--- config.mk ---
export PLATFORM = asap7
export DESIGN_NAME = gray_step_sequencer
export DESIGN_NICKNAME = d
export VERILOG_FILES = /design/src/rtl/gray_step_sequencer.sv
export SDC_FILE = /design/constraint.sdc
export NUM_CORES = 1
export LEC_CHECK = 0
export BUFFER_PORTS_ARGS = -buffer_cell BUFx2_ASAP7_75t_R
export CAP_MARGIN = 20
export CORE_UTILIZATION = 30
export CORNER = BC
export DETAILED_ROUTE_END_ITERATION = 16
export GPL_ROUTABILITY_DRIVEN = 0
export HOLD_SLACK_MARGIN = 3.0
export PLACE_DENSITY = 0.54
export SLEW_MARGIN = 5
export SYNTH_ARGS = -nofsm -noshare
export SYNTH_HDL_FRONTEND = slang
export SYNTH_SLANG_ARGS = --single-unit
--- constraint.sdc ---
# times in ps, capacitances in fF
create_clock -name clk -period 150 [get_ports clk]
set_input_delay 45 -clock clk [delete_from_list [all_inputs] [get_ports clk]]
set_output_delay 45 -clock clk [all_outputs]
set_load 1 [all_outputs]
--- src/rtl/gray_step_sequencer.sv ---
// Command-driven up/down step counter with a Gray-coded view of its value.
// Accepts RUN/LOAD/CLEAR commands in IDLE and reports completion with one-cycle pulses.
module gray_step_sequencer #(
  parameter int WIDTH = 4,
  parameter int LEN_W = 8
) (
  input  logic             clk,
  input  logic             rst_n,
  input  logic             cmd_valid,
  output logic             cmd_ready,
  input  logic [1:0]       cmd_op,
  input  logic             cmd_dir,
  input  logic [LEN_W-1:0] cmd_len,
  input  logic [WIDTH-1:0] cmd_data,
  input  logic             hold,
  input  logic             abort,
  output logic [WIDTH-1:0] bin_value,
  output logic [WIDTH-1:0] gray_count,
  output logic             busy,
  output logic             done,
  output logic             aborted,
  output logic             wrap,
  output logic             err
);

  typedef enum logic {
    IDLE = 1'b0,
    RUN  = 1'b1
  } state_t;

  localparam logic [1:0]       OP_RUN   = 2'b00;
  localparam logic [1:0]       OP_LOAD  = 2'b01;
  localparam logic [1:0]       OP_CLEAR = 2'b10;
  localparam logic [WIDTH-1:0] VAL_ONE  = WIDTH'(1);
  localparam logic [WIDTH-1:0] VAL_ZERO = '0;
  localparam logic [WIDTH-1:0] VAL_MAX  = '1;
  localparam logic [LEN_W-1:0] LEN_ONE  = LEN_W'(1);
  localparam logic [LEN_W-1:0] LEN_ZERO = '0;

  state_t           state, state_n;
  logic [WIDTH-1:0] bin_n;
  logic [LEN_W-1:0] remaining, remaining_n;
  logic             dir, dir_n;
  logic             done_n, aborted_n, wrap_n, err_n;

  always_ff @(posedge clk or negedge rst_n) begin
    if (!rst_n) begin
      state     <= IDLE;
      bin_value <= '0;
      remaining <= '0;
      dir       <= 1'b0;
      done      <= 1'b0;
      aborted   <= 1'b0;
      wrap      <= 1'b0;
      err       <= 1'b0;
    end else begin
      state     <= state_n;
      bin_value <= bin_n;
      remaining <= remaining_n;
      dir       <= dir_n;
      done      <= done_n;
      aborted   <= aborted_n;
      wrap      <= wrap_n;
      err       <= err_n;
    end
  end

  // Pulses are computed here and registered, so they appear the cycle after the deciding edge.
  always_comb begin
    state_n     = state;
    bin_n       = bin_value;
    remaining_n = remaining;
    dir_n       = dir;
    done_n      = 1'b0;
    aborted_n   = 1'b0;
    wrap_n      = 1'b0;
    err_n       = 1'b0;
    case (state)
      IDLE: begin
        if (cmd_valid) begin
          case (cmd_op)
            OP_RUN: begin
              if (cmd_len == LEN_ZERO) begin
                done_n = 1'b1;
              end else begin
                remaining_n = cmd_len;
                dir_n       = cmd_dir;
                state_n     = RUN;
              end
            end
            OP_LOAD: begin
              bin_n  = cmd_data;
              done_n = 1'b1;
            end
            OP_CLEAR: begin
              bin_n  = VAL_ZERO;
              done_n = 1'b1;
            end
            default: err_n = 1'b1;
          endcase
        end
      end
      RUN: begin
        // Abort wins over hold and suppresses the step on its edge.
        if (abort) begin
          state_n     = IDLE;
          remaining_n = LEN_ZERO;
          aborted_n   = 1'b1;
        end else if (!hold) begin
          if (dir) begin
            bin_n  = bin_value + VAL_ONE;
            wrap_n = (bin_value == VAL_MAX);
          end else begin
            bin_n  = bin_value - VAL_ONE;
            wrap_n = (bin_value == VAL_ZERO);
          end
          remaining_n = remaining - LEN_ONE;
          if (remaining == LEN_ONE) begin
            state_n = IDLE;
            done_n  = 1'b1;
          end
        end
      end
      default: state_n = IDLE;
    endcase
  end

  assign cmd_ready  = (state == IDLE);
  assign busy       = (state == RUN);
  assign gray_count = bin_value ^ (bin_value >> 1);

endmodule

* Word level (Yosys, flattened, before mapping) *
Cells that the tools add are included.
W data, S select, Z words.

word-level totals
  register bits after elaboration = 18
  bits of input ports = 20
  output and inout port bits = 14

operators by class
  add/subtract/negate cells = 3
  equality and inequality tests = 11
  muxes and demuxes = 35
  bitwise logic cells = 3
  reduce and logical (&&, ||, !) cells = 8

operator list
  kind                   count
  $mux W8                5
  $mux W1                20
  $mux W4                4
  $pmux W4 S2            2
  $pmux W8 S2            1
  $reduce_and A4 Y1      3
  $eq A8 B1 Y1 const B   1
  $logic_not A8 Y1       1
  $ne A2 B2 Y1 const B   4
  $sub A8 B1 Y8 const B  1
  $pmux W1 S2            3
  $add A4 B1 Y4 const B  1
  $eq A4 B4 Y1 const B   1
  $logic_not A4 Y1       1
  $sub A4 B1 Y4 const B  1
  $xor A4 B3 Y4          1
  $ne A3 B1 Y1 const B   1
  $ne A3 B3 Y1 const B   1
  $reduce_or A3 Y1       1
  $eq A2 B1 Y1 const B   1
  $eq A2 B2 Y1 const B   1
  $logic_not A2 Y1       1
  $ne A2 B1 Y1 const B   1
  $not A1 Y1             2
  $reduce_or A2 Y1       1

* Logic depth before layout (Yosys ltp) *
Gate-level depths: netlist (run 1).

  depth in word-level cells = 5
  mapped depth = 5
  depth with buffers taken out = 4

* Least setup slack after synthesis (run 1) *
OpenSTA, ideal clock, no wires.

  kind = register to register
  start = register state, in the netlist busy
  end = register bin_value[3]
  arrival = 163.4 ps
  slack = -28.2 ps
  stages on the path, launching flop included = 5
  buffers on the path = 0
  clock period less this slack = 178.2 ps
  cell sequence = DFFASRHQNx1 > NOR2x1 > AOI22x1 > AO21x1 > OA31x2

between the ends
  longest elaborated chain between the ends = 3

RTL lines
  what                                                           line  text
  from (decl)                                                    40    state_t state, state_n;
  from (signal assigned)                                         57    state <= state_n;
  $not A1 Y1                                                     -
  $ne A3 B1 Y1 (no line) / $ne A2 B2 Y1 (equally long branches)  -
  $reduce_and A4 Y1 (no line)                                    -
  to (signal assigned)                                           58    bin_value <= bin_n;
  to (decl)                                                      17    output logic [WIDTH-1:0] bin_value,

Parallel ways exist; a longest one is shown, timed or not.
A chain may end at the register's enable or synchronous reset.

* Final worst setup path (run 1) *
  start = register bin_value[1]
  end = output gray_count[0]

between the ends
  longest elaborated chain between the ends = 1

RTL lines
  what           line  text
  $xor A4 B3 Y4  130   assign gray_count = bin_value ^ (bin_value >> 1);
  to (decl)      18    output logic [WIDTH-1:0] gray_count,

Every way passes these cells.

==> impl_results.md, run 1 <==
* Reg-to-reg critical path endpoint: bin_value[3]
* Synth unique cells at 35
* Fin crit period at between 150 and 200 ps
* Internal power at between 0.5 and 0.6 mW
* Final worst-path cycle share at 121%
* Worst R2R Path Depth at 6
* Max transition margin at roughly four fifths
* Avg Vias per Cell at 5.82
* Syn Inst Count at between 100 and 150
* Least-Margin Pin Slew at between 50 and 60 ps
* VDD IR max at between 4 and 5 mV
* Pre-CTS setup slack at -34.1 ps
* H-Tree Level Count at 1
* Seq cells post-synth at 18
* N_diodes at 0
* Wl on M2 at roughly 180 µm
* Layout area overhead at 56.4%
* Setup TNS Final at -432 ps
* Clock sink count at 18
* Comb pwr share at between 60% and 70%
* Layout Nets at approximately 250
* Initial core utilization at 31.3%
* GRT overflow at 0
* M3 Routed Length at between 200 and 250 µm
* Global-route wire length before repair at around 770 µm
* Fmax at roughly 5.5 GHz
* Hold WC Path Type: in2async
* Status: complete, but fails checks
* Cell Area, Synth at around 18 µm²
* Startpoint types: flip-flop
* Post-synth top area share at 37.1%
* Failing checks: setup timing
* Top post-synthesis cells by area: DFFASRHQNx1 37%, XOR2x2 4.4%, OAI22x1 4.0%, INVx1 3.8%, AO21x1 3.3%
* Worst Slack Setup Final at -30.8 ps
* Worst Setup End Kind: output port
* Antenna-violating nets left at 0
* Clock power frac at approximately a tenth
* CTS buffer count at 3
* Die W at between 9 and 10 µm
* Flop pwr share at a little under 30%
* Post-detail-place hpwl at roughly 360 µm
* Multi-input combinational cell area at 10.2 µm²
* R2R Setup Slk at -24 ps
* Sequential cell area at just under 7 µm²
* Final wirelength at 466 µm
* Via count at between 1500 and 2000
* Clock slew at reported path FFs at roughly 24 ps
* Fillcell total at 337
* Violation count after the first detailed-routing iteration at 27
* Die height at 9.83 µm
* RSZ-0062 raised after global routing: true
* Core Region at between 50 and 60 µm²
* Leading area contributor after synthesis: DFFASRHQNx1
* Routed wl M4 at around 30 µm
* IO Pins at 34
* Most common cell after layout, fill and taps aside: BUFx3
* Std-Cell Rows at 28
* Most frequent cells in the layout: 52 x BUFx3, 26 x BUFx2, 18 x DFFASRHQNx1, 18 x TIEHIx1, 12 x INVx1
* Net Sw Frac at 36.4%
* Largest net degree at the start of global routing at 19
* Pins Over Slew Limit at 0
* CTS tree: done
* Crit path kind: reg2out
* Leak at between 15 and 20 nW
* Tot GR Track Use at roughly 6.1%
* # port buffers at 33
* Psw at between 0.3 and 0.4 mW
* Max-cap check violation count at 0
* Req. time, crit path at 105 ps
* Crit-path max FO at 6
* Arr. time, crit path at 136 ps
* Pwr Total at roughly 0.86 mW
* Clock latency on the worst-skew pair at 34 ps
* # setup viols final at 24
* Drt pass-1 iters at 4
* CTS Root Cell: BUFx2
* Number of global-route vias before repair at about 1700
* Die area at roughly 97 µm²
* # hold bufs at CTS at 0
* Register area share after synthesis at a little under two fifths
* Final hold viol count at 0
* RR Startpoint: busy
* Share of cells above drive strength 1 at 54.2%
* Synth warn at 1
* Mean post-synth cell area at between 0.1 and 0.15 µm²
* CTS Buffer Depth at 2
* WL/cell at ~1.6 µm
* Drt drc at 0
* Setup Skew at about 3.4 ps
* PwrDens at roughly 30000 nW/µm²
[layout make-up]
type,instances,area share [%]
inverters,18,3.09
clock buffers,3,0.761
flip-flops and latches,18,23.7
repair buffers,87,28.4
tie cells,18,2.74
multi-input cells,83,35.5
well taps,56,5.68
[power groups by stage]
stage	registers [mW]	logic [mW]	clock network, mW
after floorplan	0.250	0.276	0
after global placement	0.255	0.421	0
after detailed placement	0.255	0.425	0
after CTS	0.248	0.502	0.0849
after global routing	0.252	0.549	0.0901
final	0.248	0.527	0.0838
[logic make-up after synthesis]
kind of cell / after synthesis / synth area share (%)
flip-flops: 18 / 37.1
other: 1 / 0.238
buffers and inverters: 28 / 9.60
AO/OA/AOI/OAI: 47 / 32.9
AND/OR/NAND/NOR: 30 / 15.8
XOR/XNOR: 5 / 4.36
[Yosys cell counts (all sizes together)]
| library cell | number |
|---|---|
| AND2 | 3 |
| AND3 | 4 |
| AND4 | 5 |
| AND5 | 2 |
| AO21 | 8 |
| AO22 | 4 |
| AO221 | 1 |
| AO32 | 3 |
| AOI21 | 3 |
| AOI211 | 1 |
| AOI22 | 4 |
| AOI221 | 2 |
| BUF | 10 |
| DFFASRHQN | 18 |
| INV | 18 |
| NAND2 | 2 |
| NOR2 | 6 |
| NOR3 | 1 |
| OA21 | 4 |
| OA211 | 3 |
| OA22 | 2 |
| OA31 | 2 |
| OAI21 | 5 |
| OAI22 | 5 |
| OR2 | 2 |
| OR3 | 2 |
| OR4 | 3 |
| TIEHI | 1 |
| XOR2 | 5 |
[layer usage]
metal / global-route usage (%) / up-vias / part of all wire, %
M1: - / 648 / -
M2: 13.4 / 893 / 38
M3: 12.5 / 79 / 49
M4: 1.04 / 28 / 6.4
M5: 2.65 / 0 / 6.0
M6: 0 / 0 / 0
M7: 0 / - / 0
[worst max-delay path by stage]
stage / startpoint / end / slack, ps / depth (start not counted)
after floorplan: busy / remaining[5] / -26 / 5
after global placement: cmd_len[7] / remaining[6] / -33 / 6
after detailed placement: cmd_len[7] / remaining[6] / -34 / 6
after CTS: bin_value[1] / gray_count[0] / -32 / 2
after global routing: bin_value[1] / gray_count[0] / -35 / 2
final: bin_value[1] / gray_count[0] / -31 / 2
[per-stage QoR]
stage / hold slack, ps / instances / util (%) / area (µm²)
after floorplan: 28.1 / 146 / - / 19.2
after global placement: 46.0 / 261 / 43.4 / 25.5
after detailed placement: 45.7 / 261 / 43.4 / 25.5
after CTS: 16.3 / 275 / 47.0 / 27.6
after global routing: 15.3 / 283 / 48.9 / 28.8
final: 15.0 / 283 / 48.9 / 28.8
[worst max-delay path, stage by stage, from the launching register on]
cell and delay, ps:
DFFASRHQNx1 59, XOR2x2 31, BUFx3 13
[registers in the layout (all words and copies together), names as in the netlist]
register	count
dir	1
err	1
done	1
aborted	1
wrap	1
remaining	8
busy	1
bin_value	4
[timing repair]
action / CTS / global route
setup buffers: 10 / 9
hold endpoints to repair: 0 / 0
pin swaps: 10 / 9
gates cloned: 1 / 0
resized for setup: 30 / 11
endpoints found under the setup margin: 23 / 26
(Power assumes the default switching activity.)
==> inputs of run 2 (changes only) <==
--- a/config.mk
+++ b/config.mk
@@ -12,7 +12,7 @@
 export DETAILED_ROUTE_END_ITERATION = 16
 export GPL_ROUTABILITY_DRIVEN = 0
 export HOLD_SLACK_MARGIN = 3.0
-export PLACE_DENSITY = 0.54
+export PLACE_DENSITY = 0.52
 export SLEW_MARGIN = 5
 export SYNTH_ARGS = -nofsm -noshare
 export SYNTH_HDL_FRONTEND = slang
==> constraint.sdc (replaced) <==
# times in ps, capacitances in fF
create_clock -name clk -period 190 [get_ports clk]
set_input_delay 57 -clock clk [delete_from_list [all_inputs] [get_ports clk]]
set_output_delay 57 -clock clk [all_outputs]
set_load 1 [all_outputs]
==> run 2 against run 1 <==
Compared with the run above: cell count down 9.2%; worst hold slack better by 11 ps; setup slack better by 31 ps; sequential cell count unchanged; the flow now finishes without violations; wire length down 6.7%; global-route usage down 0.57 points; clock-buffer cell count up 1; register-to-register slack better by 31 ps.
==> impl_results.md, run 2 (synthesis gave the netlist of run 1 again) <==
* Most common cell after layout, fill and taps aside: BUFx2
* Net Sw Frac at 36.9% (+0.49 points)
* Arr. time, crit path at 133 ps (-3 ps)
* Clock slew at reported path FFs at 24 ps (about the same)
* Die height at 9.83 µm (unchanged)
* Wl on M2 at 179 µm (+0.56%)
* Avg Vias per Cell at 6.04 (+3.8%)
* # port buffers at 33 (unchanged)
* DP Cell Count at 242 (-7.3%)
* Max reg flops at 8 (unchanged)
* Cell Area, Placed at 23.8 µm² (-6.8%)
* N_diodes at 0 (unchanged)
* Antenna-violating nets left at 0 (unchanged)
* Least-Margin Pin Slew at 61.2 ps (+1.42 ps)
* CTS buffer count at 3 (unchanged)
* Clock sink count at 18 (unchanged)
* Fmax at between 5 and 6 GHz
* Non-Filler Instances at 257 (-9.2%)
* Pins Over Slew Limit at 0 (unchanged)
* Core Region at 58.8 µm² (unchanged)
* Setup Skew at 2.13 ps (-1.28 ps)
* Startpoint types: flip-flop
* WL/cell at 1.69 µm (+2.8%)
* Max Used Layer: M5
* Std-Cell Rows at 28 (unchanged)
* Violation count after the first detailed-routing iteration at 22 (-19%)
* Global-route wire length before repair at 686 µm (-10%)
* Most flops, register: remaining
* M3 Routed Length at 201 µm (-12%)
* CTS Root Cell: BUFx2
* Fillcell total at 316 (-6.2%)
* Tot GR Track Use at 5.50% (-0.57 points)
* R2R Setup Slk at 7 ps (+31 ps)
* H-Tree Level Count at 1 (unchanged)
* Status: complete, no violations
* Final hold viol count at 0 (unchanged)
* Cell area after layout at 25.2 µm² (-12%)
* Routed wl M4 at 28 µm (-6.7%)
* GRT overflow at 0 (unchanged)
* Drt drc at 0 (unchanged)
* Layout area overhead at 37.2%
* Most frequent cells in the layout: 34 x BUFx2, 28 x BUFx3, 18 x DFFASRHQNx1, 18 x TIEHIx1, 15 x INVx1
* Die W at 9.83 µm (unchanged)
* Final wirelength at 435 µm (-6.7%)
* Max-cap check violation count at 0 (unchanged)
* # hold bufs at CTS at 0 (unchanged)
* VDD IR max at 3.64 mV (-18%)
* Comb pwr share at 52.4% (-8.9 points)
* Drt pass-1 iters at 2 (-2)
* Req. time, crit path at 133 ps (+28 ps)
* # setup viols final at 0 (-100%)
* RSZ-0062 raised after global routing: true
* Fin crit period at between 150 and 200 ps
* Post-detail-place hpwl at 342 µm (-3.8%)
* Largest net degree at the start of global routing at 19 (unchanged)
* Internal power at 0.395 mW (-28%)
* IO Pins at 34 (unchanged)
* CTS Buffer Depth at 2 (unchanged)
* Clock power frac at 14.7% (+4.9 points)
* PwrDens at 24800 nW/µm² (-17%)
* Clock latency on the worst-skew pair at 33 ps (about the same)
* Die area at 96.6 µm² (unchanged)
* Number of global-route vias before repair at 1449 (-13%)
* Hold WC Path Type: in2async
* Via count at 1553 (-5.8%)
* Final worst-path cycle share at between 90% and 100%
* Worst Setup End Kind: output port
* Psw at 0.230 mW (-26%)
* CTS tree: done
* Top Registers: remaining: 8 flops, bin_value: 4 flops
* Flop pwr share at 32.9% (+4.0 points)
* Layout Nets at 222 (-11%)
* Crit path kind: reg2out
* Initial core utilization at 31.3% (unchanged)
* Crit-path max FO at 4 (-2)
* Share of cells above drive strength 1 at 44.8% (-9.4 points)
* Max transition margin at 80.9% (-0.45 points)
* Leak at 12.6 nW (-25%)
## run 2: changes by cell type in the layout (fill, tap and decap cells not counted), moves of 3 or more
| cell | previous run | this run |
|---|---|---|
| INVx1 | 12 | 15 |
| BUFx6f | 9 | 2 |
| BUFx3 | 52 | 28 |
| BUFx2 | 26 | 34 |
## run 2: critical path, cell delays in order (launching register included)
cell         delay (ps)
DFFASRHQNx1          55
XOR2x2               30
BUFx3                13
## run 2: per-stage QoR
step	power (mW)	TNS, ps	hold slack, ps	setup WS, ps	util [%]
floorplan	0.415	0	40.1	11.8	-
global placement	0.487	-7.02	43.9	-1.93	40.4
detailed placement	0.489	-12.1	44.6	-3.66	40.4
CTS	0.606	-2.77	26.7	-2.04	42.2
global route	0.647	-7.12	26.0	-4.68	42.9
finish	0.625	0	26.3	0.379	42.9
## run 2: final timing paths
| path | start | to | cells past startpoint |
|---|---|---|---|
| max | bin_value[1] | gray_count[0] | 2 |
| min | rst_n | bin_value[1] | 1 |
| max reg2reg | bin_value[2] | bin_value[3] | 6 |
| min reg2reg | remaining[5] | remaining[5] | 1 |
| max in group asynchronous | rst_n | remaining[2] | 1 |
| min in group clk | cmd_dir | dir | 2 |
## run 2: per-layer routing
metal | GRT usage [%] | vias up
M3 | 10.2 | 88
M2 | 13.0 | 846
M1 | - | 592
M6 | 0 | 0
M7 | 0 | -
M5 | 2.56 | 0
M4 | 1.17 | 27
## run 2: area by class of cell
cell class / count / area, µm² / share of cell area [%]
Sequential cell: 18 / 6.82 / 27.1
Tie cell: 18 / 0.787 / 3.12
Timing Repair Buffer: 61 / 5.00 / 19.8
Multi-Input combinational cell: 82 / 9.75 / 38.7
Clock buffer: 4 / 0.394 / 1.56
Tap cell: 56 / 1.63 / 6.47
Inverter: 18 / 0.831 / 3.29
## run 2: power groups by stage
stage	clock (mW)	combinational, mW	sequential, mW
floorplan	0	0.218	0.197
global placement	0	0.266	0.221
detailed placement	0	0.267	0.222
CTS	0.0930	0.307	0.206
global route	0.0968	0.341	0.209
finish	0.0916	0.328	0.206
## run 2: timing repair
action,CTS,global route
setup buffers,7,4
pin swaps,1,1
resized for setup,2,1
setup endpoints to repair,5,5
==> inputs of run 3 (changes only) <==
--- a/config.mk
+++ b/config.mk
@@ -5,6 +5,7 @@
 export SDC_FILE = /design/constraint.sdc
 export NUM_CORES = 1
 export LEC_CHECK = 0
+export ABC_AREA = 1
 export BUFFER_PORTS_ARGS = -buffer_cell BUFx2_ASAP7_75t_R
 export CAP_MARGIN = 20
 export CORE_UTILIZATION = 30
@@ -12,7 +13,9 @@
 export DETAILED_ROUTE_END_ITERATION = 16
 export GPL_ROUTABILITY_DRIVEN = 0
 export HOLD_SLACK_MARGIN = 3.0
-export PLACE_DENSITY = 0.52
+export PLACE_DENSITY = 0.51
+export RECOVER_POWER = 25
+export SETUP_SLACK_MARGIN = 10.0
 export SLEW_MARGIN = 5
 export SYNTH_ARGS = -nofsm -noshare
 export SYNTH_HDL_FRONTEND = slang
==> run 3 against run 2 <==
Compared with the run above: the flow now finishes with violations (setup timing); sequential cell count unchanged; sequential power decreased by 6%; clock power increased by 3.1%; die area increased by 14%; critical path type unchanged; worst hold slack improved by 0.49 ps; global-route usage decreased by 0.21 points; largest cell class unchanged; first-iteration DRC count decreased by 9.1%; setup slack got worse by 15 ps; cell count increased by 22%; via count increased by 7.9%; non-clock buffer count unchanged; clock-buffer cell count unchanged.
==> impl_results.md, run 3 <==
* Status: complete, but fails checks
* Failing checks: setup timing
* Die W at 10.5 µm (+6.7%)
* Largest net degree at the start of global routing at 19 (unchanged)
* Most flops, register: remaining
* Crit-path max FO at 4 (unchanged)
* Startpoint types: flip-flop
* Req. time, crit path at 133 ps (about the same)
* Leading area contributor after synthesis: DFFASRHQNx1
* WL/cell at 1.43 µm (-15%)
* CTS Root Cell: BUFx2
* Register area share after synthesis at 31.6% (-5.5 points)
* CTS Buffer Depth at 2 (unchanged)
* Final core occ at 41.6% (-1.3 points)
* Violation count after the first detailed-routing iteration at 20 (-9.1%)
* Final worst-path cycle share at 108% (+8.0 points)
* Max-cap check violation count at 0 (unchanged)
* Worst path top cell family by delay: flip-flops
* Top Registers: remaining: 8 flops, bin_value: 4 flops
* Non-Filler Instances at 314 (+22%)
* CTS buffer count at 3 (unchanged)
* CP peak stage delay at 55 ps (about the same)
* Final hold viol count at 0 (unchanged)
* Buf/Inv on CP at 3 (+2)
* H-Tree Level Count at 1 (unchanged)
* Synth unique cells at 21 (-40%)
* Pre-CTS setup slack at 6.95 ps (+10.6 ps)
* Antenna-violating nets left at 0 (unchanged)
* Drt drc at 0 (unchanged)
* Synth warn at 1 (unchanged)
* Clock latency on the worst-skew pair at 35 ps (about the same)
* Layout area overhead at 35.6%
* N_diodes at 0 (unchanged)
* Hold WC Path Type: in2async
* Worst path slowest cell: DFFASRHQNx1
* Max transition margin at 79.6% (-1.3 points)
* Die height at 10.5 µm (+6.7%)
* DP Cell Count at 292 (+21%)
* Final wirelength at 450 µm (+3.4%)
* Worst Setup End Kind: output port
* CTS tree: done
* Least-Margin Pin Slew at 65.4 ps (+4.22 ps)
* Setup Skew at 2.91 ps (+0.783 ps)
* Main synth FF type: DFFASRHQNx1
* CP cell instances: NOR2x1 > INVx2 > NAND2x1 > INVx1 > BUFx3
* Top post-synthesis cells by area: DFFASRHQNx1 32%, AOI21x1 12%, NAND2x1 9.3%, OAI21x1 9.2%, NOR2x1 8.1%
* Syn Inst Count at 176 (+36%)
* Cell Area, Synth at 21.6 µm² (+18%)
* Mean post-synth cell area at 0.123 µm² (-14%)
* Drt pass-1 iters at 3 (+1)
* # port buffers at 33 (unchanged)
* GRT overflow at 0 (unchanged)
* Post-synth top area share at 31.6% (-5.5 points)
* Seq cells post-synth at 18 (unchanged)
* # hold bufs at CTS at 0 (unchanged)
* Core Region at 70.5 µm² (+20%)
* Number of global-route vias before repair at 1675 (+16%)
* Avg Vias per Cell at 5.34 (-12%)
* Arr. time, crit path at 148 ps (+15 ps)
* RR Startpoint: busy
* Most common cell after layout, fill and taps aside: BUFx3
* Layout Nets at 273 (+23%)
* Beginning of the critical path: bin_value[1]
* Most frequent cells in the layout: 33 x BUFx3, 27 x BUFx2, 23 x NAND2x1, 23 x AOI21x1, 21 x INVx1
* RSZ-0062 raised after global routing: true
* VDD IR max at 4.02 mV (+11%)
* # setup viols final at 2 (+2)
* Fin crit period at 205 ps (+15.2 ps)
* Setup TNS Final at -26.3 ps (-26.3 ps)
* Post-synth top cells: 26 x INVx1, 23 x AOI21x1, 23 x NAND2x1
* Fmax at 4.88 GHz (-7.4%)
* Clock sink count at 18 (unchanged)
* Worst Slack Setup Final at -14.9 ps (-15.2 ps)
* Max reg flops at 8 (unchanged)
* PwrDens at 23400 nW/µm² (-5.7%)
* Crit path kind: reg2out
* Global-route wire length before repair at 752 µm (+9.6%)
* Leak at 15.9 nW (+26%)
* Async set-or-reset flop fraction in the synthesized netlist at 100% (unchanged)
* Via count at 1676 (+7.9%)
* Top-count cell post-synth: INVx1
* Pins Over Slew Limit at 0 (unchanged)
* Die area at 110 µm² (+14%)
* Pwr Total at 0.685 mW (+9.6%)
* Share of cells above drive strength 1 at 38.5% (-6.3 points)
* Initial core utilization at 30.6% (-0.63 points)
* Std-Cell Rows at 31 (+11%)
* IO Pins at 34 (unchanged)
* Post-detail-place hpwl at 360 µm (+5.3%)
* Clock slew at reported path FFs at 24 ps (about the same)
* Tot GR Track Use at 5.29% (-0.21 points)
run 3: cell types whose count changed after synthesis, moves of 4 or more:
cell / delta
AOI21x1: +20
OAI21x1: +12
OAI22x1: -5
NOR2x2: +5
AND2x2: +7
OA21x2: -4
NOR2x1: +14
AND4x1: -5
INVx1: +10
NAND2x1: +21
run 3: worst paths after layout:
kind	to	slack (ps)	cells after the start
max	gray_count[0]	-15	5
min reg2reg	remaining[5]	39	1
max reg2reg	bin_value[1]	20	6
max in group asynchronous	bin_value[3]	149	1
min	remaining[3]	27	1
min in group clk	err	31	2
run 3: report_power, final:
part,internal (mW),total [mW],switching (mW)
Clock,0.0451,0.0944,0.0493
Sequential,0.159,0.194,0.0352
Combinational,0.203,0.397,0.194
Total,0.406,0.685,0.279
run 3: cell families (layout without fill, tap and decap cells):
family | after synthesis | count (layout) | share of synthesized area [%]
xor+xnor | 7 | 7 | 5.20
flops | 18 | 18 | 31.6
compound gates | 47 | 47 | 25.0
simple gates | 68 | 68 | 29.3
buf+inv | 35 | 94 | 8.77
other cells | 1 | 18 | 0.202
run 3: what timing repair did:
item                                    4_1_cts  5_1_grt
resized for setup                            13        5
endpoints found under the setup margin       11        9
pin swaps                                     3        0
gates cloned                                  0        0
setup buffers                                14        4
endpoints found under the hold margin         0        0
run 3: metrics by stage:
step	cell area, µm²	hold slack [ps]
global placement	27.0	38.7
finish	29.3	26.8
global route	29.3	27.1
floorplan	22.4	37.2
detailed placement	27.0	38.7
CTS	28.8	27.5
run 3: routing by layer:
metal | vias to the layer above | global-route usage [%] | wire length, µm
M7 | - | 0 | 0
M6 | 0 | 0 | 0
M5 | 0 | 1.64 | 16
M4 | 20 | 1.69 | 30
M3 | 55 | 10.6 | 221
M2 | 916 | 11.8 | 182
M1 | 685 | - | -
run 3: cell type report:
cell class / instances / area [µm²]
Fill cell: 428 / 41.2
Tap cell: 62 / 1.81
Tie cell: 18 / 0.787
Multi-Input combinational cell: 122 / 12.8
Timing Repair Buffer: 61 / 5.22
Clock buffer: 4 / 0.394
Sequential cell: 18 / 6.82
Inverter: 29 / 1.43
